`config.mk`:
```
export PLATFORM = asap7
export DESIGN_NAME = hazard_fwd_unit
export DESIGN_NICKNAME = d
export VERILOG_FILES = /design/src/rtl/mips_hazard_pkg.sv /design/src/rtl/fwd_operand_sel.sv /design/src/rtl/hazard_fwd_unit.sv
export SDC_FILE = /design/constraint.sdc
export NUM_CORES = 1
export LEC_CHECK = 0
export BUFFER_PORTS_ARGS = -buffer_cell BUFx3_ASAP7_75t_R
export CORE_ASPECT_RATIO = 0.5
export CORE_MARGIN = 1
export CORE_UTILIZATION = 47
export CORNER = TC
export DETAILED_ROUTE_END_ITERATION = 12
export GPL_ROUTABILITY_DRIVEN = 0
export HOLD_SLACK_MARGIN = 2.0
export PLACE_DENSITY = 0.8
export SLEW_MARGIN = 40
export SYNTH_ARGS = -nofsm -noshare
export SYNTH_HDL_FRONTEND = slang
export SYNTH_SLANG_ARGS = --single-unit
```
`constraint.sdc`:
```
# times in ps, capacitances in fF
create_clock -name clk -period 290 [get_ports clk]
set_input_delay 14.5 -clock clk [delete_from_list [all_inputs] [get_ports clk]]
set_output_delay 14.5 -clock clk [all_outputs]
set_load 5 [all_outputs]
```
`src/rtl/mips_hazard_pkg.sv`:
```
// mips_hazard_pkg: shared select encodings and shadow-stage record for hazard_fwd_unit.
package mips_hazard_pkg;
  localparam int REG_W = 5;
  localparam logic [REG_W-1:0] REG_ZERO = '0;
  typedef enum logic [1:0] {
    FWD_REG   = 2'b00,
    FWD_EXMEM = 2'b01,
    FWD_MEMWB = 2'b10,
    FWD_RSVD  = 2'b11
  } fwd_sel_t;
  typedef struct packed {
    logic             valid;
    logic [REG_W-1:0] rd;
    logic             regwrite;
    logic             memread;
  } stage_info_t;
endpackage

```
`src/rtl/fwd_operand_sel.sv`:
```
// fwd_operand_sel: per-operand match/priority logic against the EX and MEM shadow stages.
module fwd_operand_sel
  import mips_hazard_pkg::*;
(
  input  stage_info_t      ex,
  input  logic             mem_valid,
  input  logic [REG_W-1:0] mem_rd,
  input  logic             mem_regwrite,
  input  logic [REG_W-1:0] src,
  input  logic             uses,
  output fwd_sel_t         sel,
  output logic             load_hit
);
  logic ex_hit, mem_hit;
  assign ex_hit   = uses & ex.valid & ex.regwrite & (ex.rd != REG_ZERO) & (ex.rd == src);
  assign mem_hit  = uses & mem_valid & mem_regwrite & (mem_rd != REG_ZERO) & (mem_rd == src);
  assign sel      = ex_hit ? FWD_EXMEM : mem_hit ? FWD_MEMWB : FWD_REG;
  assign load_hit = ex_hit & ex.memread;
endmodule

```
`src/rtl/hazard_fwd_unit.sv`:
```
// hazard_fwd_unit: EX operand forwarding selects and load-use stall control.
// Define HAZARD_STALL_CNT_EN to build the saturating stall_count counter.
module hazard_fwd_unit
  import mips_hazard_pkg::*;
#(
  parameter int REG_ADDR_W  = 5,
  parameter int STALL_CNT_W = 32
) (
  input  logic                   clk,
  input  logic                   reset,
  input  logic                   id_valid,
  input  logic [REG_ADDR_W-1:0]  id_rs,
  input  logic [REG_ADDR_W-1:0]  id_rt,
  input  logic                   id_uses_rs,
  input  logic                   id_uses_rt,
  input  logic [REG_ADDR_W-1:0]  id_rd,
  input  logic                   id_regwrite,
  input  logic                   id_memread,
  input  logic                   flush,
  output logic [1:0]             fwd_a_sel,
  output logic [1:0]             fwd_b_sel,
  output logic                   stall,
  output logic                   pc_write_en,
  output logic                   ifid_write_en,
  output logic                   idex_bubble,
  output logic [STALL_CNT_W-1:0] stall_count
);
  stage_info_t      ex_q;
  logic             mem_valid, mem_regwrite;
  logic [REG_W-1:0] mem_rd;
  fwd_sel_t         sel_a, sel_b, a_q, b_q;
  logic             load_a, load_b;
  fwd_operand_sel u_sel_a (
    .ex(ex_q), .mem_valid(mem_valid), .mem_rd(mem_rd), .mem_regwrite(mem_regwrite),
    .src(id_rs), .uses(id_uses_rs), .sel(sel_a), .load_hit(load_a)
  );
  fwd_operand_sel u_sel_b (
    .ex(ex_q), .mem_valid(mem_valid), .mem_rd(mem_rd), .mem_regwrite(mem_regwrite),
    .src(id_rt), .uses(id_uses_rt), .sel(sel_b), .load_hit(load_b)
  );
  assign stall         = id_valid & ~flush & (load_a | load_b);
  assign pc_write_en   = ~stall;
  assign ifid_write_en = ~stall;
  assign idex_bubble   = stall | flush;
  assign fwd_a_sel     = a_q;
  assign fwd_b_sel     = b_q;
  // Selects travel with the instruction into EX; a bubble always reads the register file.
  always_ff @(posedge clk) begin
    if (reset) begin
      ex_q         <= '0;
      mem_valid    <= 1'b0;
      mem_rd       <= '0;
      mem_regwrite <= 1'b0;
      a_q          <= FWD_REG;
      b_q          <= FWD_REG;
    end else begin
      mem_valid    <= ex_q.valid;
      mem_rd       <= ex_q.rd;
      mem_regwrite <= ex_q.regwrite;
      ex_q         <= (id_valid & ~idex_bubble)
                      ? stage_info_t'{valid: 1'b1, rd: id_rd, regwrite: id_regwrite, memread: id_memread}
                      : '0;
      a_q          <= idex_bubble ? FWD_REG : sel_a;
      b_q          <= idex_bubble ? FWD_REG : sel_b;
    end
  end
`ifdef HAZARD_STALL_CNT_EN
  logic [STALL_CNT_W-1:0] cnt_q;
  always_ff @(posedge clk) begin
    if (reset) cnt_q <= '0;
    else if (stall && cnt_q != '1) cnt_q <= cnt_q + 1'b1;
  end
  assign stall_count = cnt_q;
`else
  assign stall_count = '0;
`endif
endmodule
```
# == Word level (Yosys, flattened, before mapping) ==
# Cells that the tools add are included.
# totals
ff_bits,19
latchBits,0
mem_bits_rw,0
romBits,0
inputBits,23
output_inout_bits,40
n_memories,0
# op_classes
n_addsub,0
n_mul,0
n_div,0
order_cmp,0
n_eq_ne,4
shift,0
n_mux,5
n_bitwise,27
reduce_logical,6
# ops
cell,count
$and 1x1->1,21
$eq 5x5->1,4
$reduce_bool 5->1,2
$mux 8,1
$reduce_or 3->1,2
$mux 2,2
$not 1->1,4
$reduce_or 2->1,2
$mux 1,2
$or 1x1->1,2

# == Depth between registers and ports, before layout ==
# Gate-level depths: netlist (run 1).
# depth
depth_word,12
depth_mapped,6

# == Hierarchy ==
# A second synthesis (run 1) with hierarchy kept.
# unflattened
hier_cells,149
hier_area_um2,17.948
# by_module_without_submodules
mod,instances,cells_each,area_each_um2
hazard_fwd_unit,1,101,11.795
fwd_operand_sel,2,24,3.076

# == Least setup slack after synthesis (run 1) ==
# OpenSTA, ideal clock, no wires.
# synth_path
kind,register to output
from,register ex_q[3] (netlist bit)
to,output pc_write_en
arrival_time_ps,277.1
required_ps,275.5
path_slack_ps,-1.6
stages_incl_launch_ff,7
cell_sequence,DFFHQNx1 -> XNOR2x2 -> OR4x1 -> OR4x2 -> NAND2x1 -> NAND2x1 -> BUFx2
# synth_via
elab_chain_len,7
word_cells_on_any_way,12
# synth_rtl
item,line,rtl
from (decl),hazard_fwd_unit.sv:28,stage_info_t ex_q;
from (signal assigned),hazard_fwd_unit.sv:60,ex_q <= (id_valid & ~idex_bubble)
$reduce_bool 5->1,fwd_operand_sel.sv:15,assign ex_hit = uses & ex.valid & ex.regwrite & (ex.rd != REG_ZERO) & (ex.rd == src);
$and 1x1->1 (2 in series),fwd_operand_sel.sv:15,
$and 1x1->1,fwd_operand_sel.sv:18,assign load_hit = ex_hit & ex.memread;
$or 1x1->1 *,hazard_fwd_unit.sv:41,assign stall = id_valid & ~flush & (load_a | load_b);
$and 1x1->1 *,hazard_fwd_unit.sv:41,
$not 1->1 *,--,
to (decl),hazard_fwd_unit.sv:23,"output logic pc_write_en,"
# Every way passes the cells marked *; elsewhere a longest branch is shown, timed or not.

# == Worst setup path in the final report (run 1) ==
# layout_path
from,register ex_q[6] (netlist bit)
to,output idex_bubble
# layout_via
elab_chain_len,7
word_cells_on_any_way,12
# layout_rtl
item,line,rtl
$reduce_bool 5->1,fwd_operand_sel.sv:15,
$and 1x1->1 (2 in series),fwd_operand_sel.sv:15,
$and 1x1->1,fwd_operand_sel.sv:18,
$or 1x1->1 *,hazard_fwd_unit.sv:41,
$and 1x1->1 *,hazard_fwd_unit.sv:41,
$or 1x1->1 *,hazard_fwd_unit.sv:44,assign idex_bubble = stall | flush;
to (decl),hazard_fwd_unit.sv:25,"output logic idex_bubble,"
# Marks and branches as above.

==> results summary, run 1 <==
The depth of the CTS H-tree came out at 1. The tightest min-delay check is of the in -> reg type. The largest net degree at the start of global routing is 13. After synthesis, the most frequently instantiated cells are BUFx2_ASAP7_75t_R (35), DFFHQNx1_ASAP7_75t_R (19), NOR2x1_ASAP7_75t_R (12). Wires add up to around 300 um. The worst slew margin relative to its limit came out at 0.7911. The number of warnings issued by yosys came out at 1. In the global route stage, overall resource usage came out at 0.06199. The floorplan has 14 rows. The final net count is between 200 and 250. The maximum buffer depth of the clock tree came out at 2.

The number of antenna cells inserted came out at 0. The number of vias in the routed layout is 1081. Of all cell types, the one taking the most synthesized area is DFFHQNx1_ASAP7_75t_R. The non-filler instance count after layout is ~210. Ranked by total cell area, the synthesized netlist is headed by DFFHQNx1_ASAP7_75t_R (35%), BUFx2_ASAP7_75t_R (16%), XOR2x2_ASAP7_75t_R (10%). The number of maximum-capacitance constraint violations is 0. The number of input and output port buffers inserted came out at 30.

In this run, distinct cell masters in the synthesized netlist total 20. Pin placement for this block handled between 60 and 70 I/O pins. The post-layout total power is about 0.19 mW. The worst hold margin is 8.214 ps.

The source of the worst hold timing path is id_uses_rt. The routed length per instance came out at around 1.5 um. The worst register-to-register path begins at ex_q[3]. After synthesis the netlist holds a flip-flop and latch count of 19. The worst setup path is launched from a flip-flop. The portion of the clock cycle consumed by the worst path in the final layout came out at 1.115. The critical path is of the reg -> out type. The startpoint of the most critical setup path is ex_q[6]. Clock tree synthesis selected as its root buffer the cell BUFx2_ASAP7_75t_R. The number of placed cells counting well taps came out at between 150 and 200. The cell area that synthesis handed to floorplanning was approximately 16 um^2. In the final layout, the share of cells above drive strength 1 is 0.5225. STA classifies the critical path endpoint as an output port. The synthesized area per cell is roughly 0.13 um^2. The first global-routing pass estimated between 400 and 500 um of wire. The checks that failed: negative setup slack. For this configuration, the core starts out at a cell density of 0.5114. The endpoint required time on the critical path is about 280 ps. The post-detailed-route DRC marker count is 0. For this run, global-route usage on M3 was measured as 0.1207.

The share of the Yosys chip area taken by registers is 0.3515. The first detailed-routing pass ran for 2 iterations. Counting every instance in the synthesized netlist gives around 120. The clock input transition at the sequential cells of the worst setup and hold paths came out at between 30 and 40 ps. The maximum fanout encountered on the critical timing path is 4. The layer flagged by global routing as most heavily used is M3. Clock skew on the completed layout was measured at 3.858 ps. The number of filler instances in the final layout came out at 154. The multi-input combinational cells in the finished layout cover a total of 7.377 um^2. The layout overhead on the synthesized area came out at 31.36%. For this run, global-route usage on M4 was measured as 0.04943. The number of antenna-violating nets in the routed design came out at 0. The clock net sink count came out at 19.

The primary flip-flop cell chosen by synthesis mapping is DFFHQNx1_ASAP7_75t_R. TritonCTS built the clock tree. The maximum clock frequency came out at 3093 MHz. Setup repair after global routing could not meet its margin everywhere.

The flow ran to the end, but the final reports show violations. The clock insertion delay at the later pin of the skew report came out at between 40 and 50 ps. The height of the die came out at around 6 um.

The number of global-route vias before repair came to around 1200. At the worst endpoint, the arrival time is 309 ps. The aggregate negative setup slack is -122.3 ps. After detailed routing, the number of vias per cell comes to approximately 5.2. The die covers between 60 and 70 um^2. After legalization and detailed placement, the total HPWL measured ~240 um.

The total area of sequential cells came out at 5.540 um^2. The number of violations reported at the end of detailed-routing iteration 0 is 6. The transition at the pin with the smallest max-transition slack came out at between 60 and 70 ps.

The clock buffer count from CTS came out at 3. The setup-violating endpoint count in the final report came out at 4. The least setup slack across all paths after layout came out at -33.27 ps. The residual overflow from global routing is 0. VDD sags by at most roughly 2.5 mV. The ratio of total power to cell area came out at 9343 nW/um^2. The final count of hold timing violations came out at 0. The worst path in the final design needs a cycle of 323.3 ps, including I/O delays and setup. The die width came out at ~10 um. The async set or reset register ratio after synthesis came out at 0.

The fraction of post-synthesis cell area in the top cell type by area is 0.3515. The floorplan step defined a core boundary enclosing ~31 um^2. The M2 capacity usage during global routing is 0.09994. The max-slew violation count is 0. The most used standard cell by instance count after synthesis is BUFx2_ASAP7_75t_R.

The leakage power came out at between 15 and 20 nW.
[critical path, stage by stage (launching register included)]
cell and delay (ps):
DFFHQNx1_ASAP7_75t_R 75, XNOR2x2_ASAP7_75t_R 43, OR4x1_ASAP7_75t_R 35, OR4x2_ASAP7_75t_R 46
NAND2x2_ASAP7_75t_R 18, AO21x1_ASAP7_75t_R 20, BUFx3_ASAP7_75t_R 23
[layout make-up]
class,count,area share
tie cells,32,0.06761
multi-input cells,61,0.3563
well taps,28,0.03944
repair buffers,55,0.2225
clock buffers,4,0.03169
flip-flops and latches,19,0.2676
inverters,7,0.01479
[what timing repair did]
| item | in CTS | in global routing |
|---|---|---|
| setup buffers | 4 | 2 |
| hold buffers | 17 | 1 |
| pin swaps | 5 | 2 |
| setup endpoints to repair | 4 | 5 |
| gates resized for setup | 3 | 0 |
| endpoints found under the hold margin | 15 | 8 |
[cells in the final DEF (no fill, tap or decap), drive strengths merged]
cell type and count:
BUF 59, TIELO 32, DFFHQN 19, NOR2 12, AND4 11, XOR2 10, XNOR2 10, INV 7
OR4 5, NAND2 4, AND5 2, OA211 2, AO21 2, OR3 1, AND2 1, AND3 1
[report_power, final]
part | switching, mW | internal (mW) | total [mW]
combinational | 0.0239 | 0.0190 | 0.0429
sequential | 0.00142 | 0.0785 | 0.0799
clock | 0.0258 | 0.0448 | 0.0706
total | 0.0511 | 0.142 | 0.193
[path summary, 6_finish.rpt]
kind,endpoint,slack (ps),cells after the start
worst min-delay path,fwd_b_sel[1],8,3
worst max register to register,ex_q[0],5,6
worst max-delay path,idex_bubble,-33,6
worst min register to register,mem_valid,49,1
[kinds of logic after synthesis]
| logic type | after synthesis | share of synthesized area |
|---|---|---|
| compound gates | 4 | 0.02683 |
| xor+xnor | 20 | 0.2044 |
| buf+inv | 42 | 0.1813 |
| flops | 19 | 0.3515 |
| other cells | 1 | 0.002775 |
| simple gates | 37 | 0.2331 |
[stage by stage]
| stage | instance area, um^2 | worst slack (ps) | utilization |
|---|---|---|---|
| after floorplan | 17.13 | 1.865 | - |
| after global placement | 18.09 | 9.433 | 0.5870 |
| after detailed placement | 18.09 | 7.745 | 0.5870 |
| after CTS | 20.46 | -31.46 | 0.6637 |
| after global routing | 20.70 | -44.21 | 0.6717 |
| final | 20.70 | -33.27 | 0.6717 |
[flip-flops by register name, indices dropped and copies added, names as in the netlist]
name,flops
fwd_b_sel,2
ex_q,8
mem_rd,5
mem_regwrite,1
mem_valid,1
fwd_a_sel,2
[routing by layer]
layer / up-vias / wire, um
M3: 97 / 125
M4: 27 / 58
M2: 509 / 90
M5: 0 / 26
M1: 448 / -
M7: - / 0
M6: 0 / 0
Power figures use the tool's default switching activity.
==> run 2: changes to the inputs <==
==> constraint.sdc (replaced) <==
# times in ps, capacitances in fF
create_clock -name clk -period 290 [get_ports clk]
set_input_delay 87 -clock clk [delete_from_list [all_inputs] [get_ports clk]]
set_output_delay 87 -clock clk [all_outputs]
set_load 5 [all_outputs]
==> run 2 against run 1 <==
  * The flow still finishes with violations (negative setup slack)
  * Via count stayed put
  * Sequential power barely moved
  * Highest routed layer unchanged
  * Maximum frequency is 19% lower
  * Utilization rose by 0.28 points
  * Final cell count shrank 1.9%
  * Global-route usage decreased by 0.27 points
  * Critical path type unchanged
==> results summary, run 2 (synthesis gave the netlist of run 1 again) <==
The number of antenna-violating nets in the routed design came out at 0. The cts-stage hold buffer count is 0. The path with the worst hold slack has its endpoint at ex_q[1].

The post-detailed-route DRC marker count came out at 0. The die width is 10.19 um. The clock insertion delay at the later pin of the skew report came out at between 40 and 50 ps. The worst register-to-register path begins at ex_q[2]. At the end of the flow the core is filled with cells to 0.6746. The depth of the CTS H-tree came out at 1. The area enclosed by the die boundary is between 60 and 70 um^2.

In the global route stage, overall resource usage came out at 0.05925. The number of input and output port buffers inserted is 30. The number of filler instances in the final layout is 161. The area growth from synthesis to layout is 31.91%. For the worst setup path, the data arrival time is roughly 310 ps. Ranked by flip-flop count, first place goes to ex_q. The highest ir drop seen on vdd is 3.139 mV. The post-detailed-placement half-perimeter wirelength came out at 246.2 um. The least setup slack across all paths after layout came out at -110.3 ps.

The via-per-instance ratio is approximately 5.4. The min-delay analysis places its worst path in the category in -> reg. By startpoint and endpoint, the worst setup path is classified as reg -> out. The leading cell type in the layout, fill and taps excluded is BUFx3_ASAP7_75t_R. In the detailed route, the total length drawn on M4 is roughly 46 um. The transition at the pin with the smallest max-transition slack is 67.82 ps.

Counting instances, the worst hold path has a depth of 2. STA classifies the critical path startpoint as a flip-flop. The leakage power came out at roughly 19 nW. The final route contains between 1000 and 1500 vias. In the detailed route, the total length drawn on M3 is ~110 um.

After floorplanning, the core was divided into 14 placement rows. Leaving out fill and tap cells, the most frequent cells in the layout are BUFx3_ASAP7_75t_R (48), TIELOx1_ASAP7_75t_R (32), DFFHQNx1_ASAP7_75t_R (19). The tree built by TritonCTS fans out to 19 sinks. The endpoint identified for the worst register-to-register timing path is ex_q[0].

Between clock sinks in the finished design, the worst skew comes to between 4 and 5 ps. After clock tree synthesis, the clock-pin slew on the worst setup and hold paths is around 37 ps. The post-layout total power is around 0.19 mW.

The length of the first detailed-routing pass in iterations is 2. The aggregate negative setup slack came out at -422.5 ps. The maximum clock frequency is around 2500 MHz. The largest net degree at the start of global routing came out at 13. The clock buffer count from CTS came out at 3. The maximum buffer depth of the clock tree came out at 2.

The final instance area came out at around 21 um^2. The initial core utilization is 0.5114. The endpoint required time on the critical path is between 200 and 250 ps. The largest registers in the layout are ex_q x8, mem_rd x5.

The ratio of total power to cell area came out at slightly above 9000 nW/um^2. Setup repair after global routing could not meet its margin everywhere. After detailed routing, the total wire length is approximately 280 um. 63 I/O pins were placed. In this run the worst path has a maximum fanout of 4. The final reports fail on negative setup slack. The number of maximum-capacitance constraint violations is 0. For this design, the slowest cell found on the critical path is DFFHQNx1_ASAP7_75t_R. The number of antenna cells inserted came out at 0. After the first detailed-routing iteration, the DRC count stood at 20. The height of the die is between 6 and 7 um. The final count of hold timing violations is 0.

The non-filler instance count after layout came out at approximately 200. The worst setup path is captured at an output port. The max-slew violation count came to 0. The depth of the most critical reg-to-reg path came out at 6.

The post-placement cell area is about 20 um^2. After detailed routing, the wire length on M2 is roughly 100 um. The worst pin sits at a relative slew slack of 0.7881. Walking the worst path, the cells encountered are XNOR2x2, OR4x1, OR4x2, NAND2x2, AO21x1, BUFx3. The flip-flop count of the largest register, all copies and words added came out at 8.

The portion of the clock cycle consumed by the worst path in the final layout came out at 1.380. The core region area is 30.82 um^2. The share of cells above drive strength 1 came out at 0.5172. The first global-routing pass estimated around 440 um of wire.

The routed length per instance came out at 1.401 um. The final net count is about 200. The run finished, with violations left. TritonCTS built the clock tree.

The number of global-route vias before repair was between 1000 and 1500. In this run the most critical hold path is launched from id_regwrite. The largest stage delay on the critical path is ~75 ps. The setup slack of the worst register-to-register path came out at 3 ps. The setup-violating endpoint count in the final report is 4. The residual overflow from global routing came out at 0. The post-layout minimum cycle time came out at approximately 400 ps. The root buffer cell chosen for the clock tree is BUFx2_ASAP7_75t_R. Counting tap cells, the placed design contains a total of between 150 and 200 instances.
==> run 2: cell types whose count changed in the layout (fill, tap and decap cells not counted) <==
cell | before | now
BUFx3_ASAP7_75t_R | 36 | 48
NAND2x1_ASAP7_75t_R | 3 | 2
BUFx6f_ASAP7_75t_R | 1 | 3
BUFx2_ASAP7_75t_R | 21 | 3
NAND2x2_ASAP7_75t_R | 1 | 2
==> run 2: report_power, final <==
part	switching [mW]	internal [mW]	leakage (nW)
Sequential	0.00137	0.0785	4.19
Clock	0.0263	0.0448	0.921
Combinational	0.0234	0.0191	13.9
Total	0.0510	0.142	19.0
==> run 2: area by class of cell <==
class,count,area (um^2),area share
Sequential cell,19,5.540,0.2665
Timing Repair Buffer,51,4.636,0.2230
Tie cell,32,1.400,0.06732
Tap cell,28,0.8165,0.03927
Inverter,7,0.3062,0.01473
Clock buffer,4,0.6561,0.03156
Multi-Input combinational cell,61,7.436,0.3576
==> run 2: worst max-delay path by stage <==
stage / start / end / slack (ps) / cells past startpoint
after global placement: id_rt[1] / stall / -80 / 7
after global routing: ex_q[5] / idex_bubble / -117 / 6
after detailed placement: id_rs[0] / stall / -81 / 7
after floorplan: id_rs[0] / pc_write_en / -66 / 6
after CTS: ex_q[2] / idex_bubble / -109 / 6
final: ex_q[6] / idex_bubble / -110 / 6
==> run 2: through the flow <==
stage | hold slack (ps) | setup slack, ps
5_1_grt | 45.50 | -117.1
2_1_floorplan | 52.08 | -66.30
6_report | 47.37 | -110.3
3_5_place_dp | 65.51 | -81.46
4_1_cts | 47.37 | -109.2
3_3_place_gp | 65.64 | -80.35
==> run 2: metal layers <==
layer  GRT usage  up-vias  share of wire
M1             -      439              -
M2        0.1159      527           0.35
M3        0.1031       86           0.40
M4       0.04008       29           0.16
M5       0.03566        0          0.081
M6             0        0              0
M7             0        -              0
==> run 2: what timing repair did <==
item / in CTS / in global routing
hold endpoints to repair: 0 / 0
gates resized for setup: 6 / 0
setup endpoints to repair: 4 / 5
pin swaps: 4 / 2
gates cloned: 0 / 0
setup buffers: 2 / 0
==> run 2: worst max-delay path: cells and delay by family (launching register included) <==
family | cells | cell delay [ps]
AOI/OAI and AO/OA | 1 | 20
xor gates and xnor gates | 1 | 43
buffers and inverters | 1 | 23
DFF | 1 | 74
and+or+nand+nor | 3 | 103
==> run 3: changes to the inputs <==
--- a/config.mk
+++ b/config.mk
@@ -12,6 +12,7 @@
 export CORNER = TC
 export DETAILED_ROUTE_END_ITERATION = 12
 export GPL_ROUTABILITY_DRIVEN = 0
+export GPL_TIMING_DRIVEN = 0
 export HOLD_SLACK_MARGIN = 2.0
 export PLACE_DENSITY = 0.8
 export SLEW_MARGIN = 40
==> run 3 against run 2 <==
  * The run still ends with negative setup slack unresolved
  * Non-clock buffer count is 17 higher
  * Global-route usage shrank 0.24 points
  * Register-to-register slack better by 2 ps
  * Hold slack improved by 1.1 ps
  * Clock power about the same
  * First-iteration DRC count shrank 80%
  * Utilization increased by 3.2 points
  * Combinational power rose by 7.3%
  * Largest power group unchanged
==> results summary, run 3 (synthesis gave the netlist of run 1 again) <==
Timing would allow up to 2480 MHz. The region available for standard cell placement spans 30.82 um^2. The initial core utilization is 0.5114. The worst register-to-register path begins at ex_q[5]. The cell row count came out at 14. The worst clock skew came out at roughly 3.7 ps.

The number of vias in the routed layout came out at between 1000 and 1500. The number of maximum-capacitance constraint violations is 0. For the worst setup path, the data required time is a little over 200 ps. The critical path is of the reg -> out type. For this block, the initial DRC count from the detailed router was 4. The height of the die came out at 6.095 um. The register with the most flip-flops is ex_q.

The post-detailed-placement half-perimeter wirelength is roughly 250 um. The global-route total usage across every layer is 0.05683. The number of global-route vias before repair came to 1123. The critical path data arrival time came out at approximately 320 ps. The share of cells above drive strength 1 came out at 0.5602. For this run, design rule violations remaining after detail routing come to 0. The ratio of total power to cell area came out at about 9000 nW/um^2.

The least setup slack across all paths after layout came out at -113.3 ps. The path class of the tightest hold or removal check is in -> reg. The area enclosed by the die boundary is a little over 60 um^2. The clock input transition at the sequential cells of the worst setup and hold paths is between 30 and 40 ps. The final reports fail on negative setup slack. TritonCTS created 3 clock buffers. Setup repair after global routing could not meet its margin everywhere. The residual overflow from global routing came out at 0. In this run the register-to-register setup slack is between 5 and 6 ps. The maximum fanout encountered on the critical timing path is 4. The largest net degree at the start of global routing is 13. The worst pin sits at a relative slew slack of 0.7866. The flip-flop count of the largest register, all copies and words added came out at 8. The M4 wire length is 47 um. The routed length per instance came out at about 1.3 um. Setup violations remaining at the end of the flow were counted as 4. The aggregate negative setup slack came out at -432.8 ps. The length of routed M3 wiring came out at approximately 110 um. The depth of the most critical reg-to-reg path came out at 6. The final count of hold timing violations came out at 0. The number of input and output port buffers inserted is 28. STA classifies the critical path startpoint as a flip-flop. The CTS tree is built.

The cts-stage hold buffer count is 0. The post-layout total power came out at between 0.15 and 0.2 mW. The max-slew violation count came out at 0.

The leakage power is 21.35 nW. The end of the worst register-to-register path is ex_q[0]. The number of antenna-violating nets in the routed design is 0. The maximum buffer depth of the clock tree is 2. Before antenna repair, the detailed router went through 2 iterations. In this run the most critical hold path is launched from id_regwrite. The die width is 10.19 um. The tree is rooted in a BUFx2_ASAP7_75t_R. In the final layout, the registers with the most flip-flops are ex_q x8, mem_rd x5. The final net count came out at 215. The total wire length after detailed routing is 283 um.

The wire length the detailed router placed on M2 is roughly 100 um. Leaving out fill and tap cells, the most frequent cells in the layout are BUFx2_ASAP7_75t_R (37), TIELOx1_ASAP7_75t_R (32), BUFx3_ASAP7_75t_R (31). The clock net sink count is 19. The highest ir drop seen on vdd is 2.251 mV.

The endpoint with the worst hold slack is ex_q[1]. The portion of the clock cycle consumed by the worst path in the final layout is 1.391. Fill cells in the final layout number about 160. The highest layer touched by signal routing is M5.

The worst setup path is captured at an output port. The first global-routing pass estimated 436 um of wire. The library cell used most frequently in the layout, excluding fill and tap cells, is BUFx2_ASAP7_75t_R. CTS built an H-tree with a depth of 1. The number of top-level pins came out at 63. The via-per-instance ratio is 5.114.

For the worst-skew pair, the clock arrives at the later sink with an insertion delay of around 48 ps. The worst hold path depth is 2. The layout overhead on the synthesized area is 38.21%. The number of antenna cells inserted came out at 0. The flow ran to the end, but the final reports show violations. The startpoint of the most critical setup path is ex_q[5]. The post-layout minimum cycle time is about 400 ps. For the pin with the worst max-slew slack, the measured transition is 68.30 ps.
## run 3: through the flow
stage          hold slack, ps  setup WS (ps)    util  cells  cell area [um^2]
6_report                48.50         -113.3  0.7067    219             21.78
4_1_cts                 47.88         -117.1  0.7039    218             21.70
5_1_grt                 45.26         -121.4  0.7067    219             21.78
3_3_place_gp            53.47         -97.78  0.6675    210             20.57
2_1_floorplan           52.08         -66.30       -    154             17.31
3_5_place_dp            53.76         -99.32  0.6675    210             20.57
## run 3: power breakdown
group	leakage, nW	internal (mW)	switching (mW)
registers	4.19	0.0785	0.00148
logic	16.2	0.0215	0.0240
clock network	0.921	0.0448	0.0263
total	21.4	0.145	0.0518
## run 3: metal layers
layer / vias up / track usage
M7: - / 0
M6: 0 / 0
M5: 0 / 0.03269
M4: 29 / 0.04476
M3: 82 / 0.1048
M2: 535 / 0.1004
M1: 474 / -
## run 3: worst max-delay path by stage
| stage | depth (start not counted) | slack [ps] | end |
|---|---|---|---|
| finish | 7 | -113 | pc_write_en |
| CTS | 7 | -117 | pc_write_en |
| detailed placement | 8 | -99 | pc_write_en |
| global placement | 8 | -98 | pc_write_en |
| global route | 7 | -121 | pc_write_en |
| floorplan | 6 | -66 | pc_write_en |
## run 3: layout make-up
| cell class | instances | area [um^2] | share of cell area |
|---|---|---|---|
| multi-input combinational | 61 | 7.436 | 0.3414 |
| tie | 32 | 1.400 | 0.06426 |
| inverter | 7 | 0.3062 | 0.01406 |
| sequential | 19 | 5.540 | 0.2544 |
| tap | 28 | 0.8165 | 0.03748 |
| clock buffer | 4 | 0.6561 | 0.03012 |
| buffer | 35 | 2.624 | 0.1205 |
| timing repair buffer | 33 | 3.003 | 0.1379 |
## run 3: repair_timing
item / in CTS / in global routing
endpoints found under the setup margin: 4 / 12
setup buffers: 4 / 1
gates resized for setup: 4 / 0
pin swaps: 7 / 7
endpoints found under the hold margin: 0 / 0
## run 3: critical path: stages (launching register included)
cell and delay (ps):
DFFHQNx1_ASAP7_75t_R 77, XNOR2x2_ASAP7_75t_R 43, OR4x1_ASAP7_75t_R 33, OR4x2_ASAP7_75t_R 47
NAND2x2_ASAP7_75t_R 19, NAND2x2_ASAP7_75t_R 12, BUFx6f_ASAP7_75t_R 18, BUFx6f_ASAP7_75t_R 18
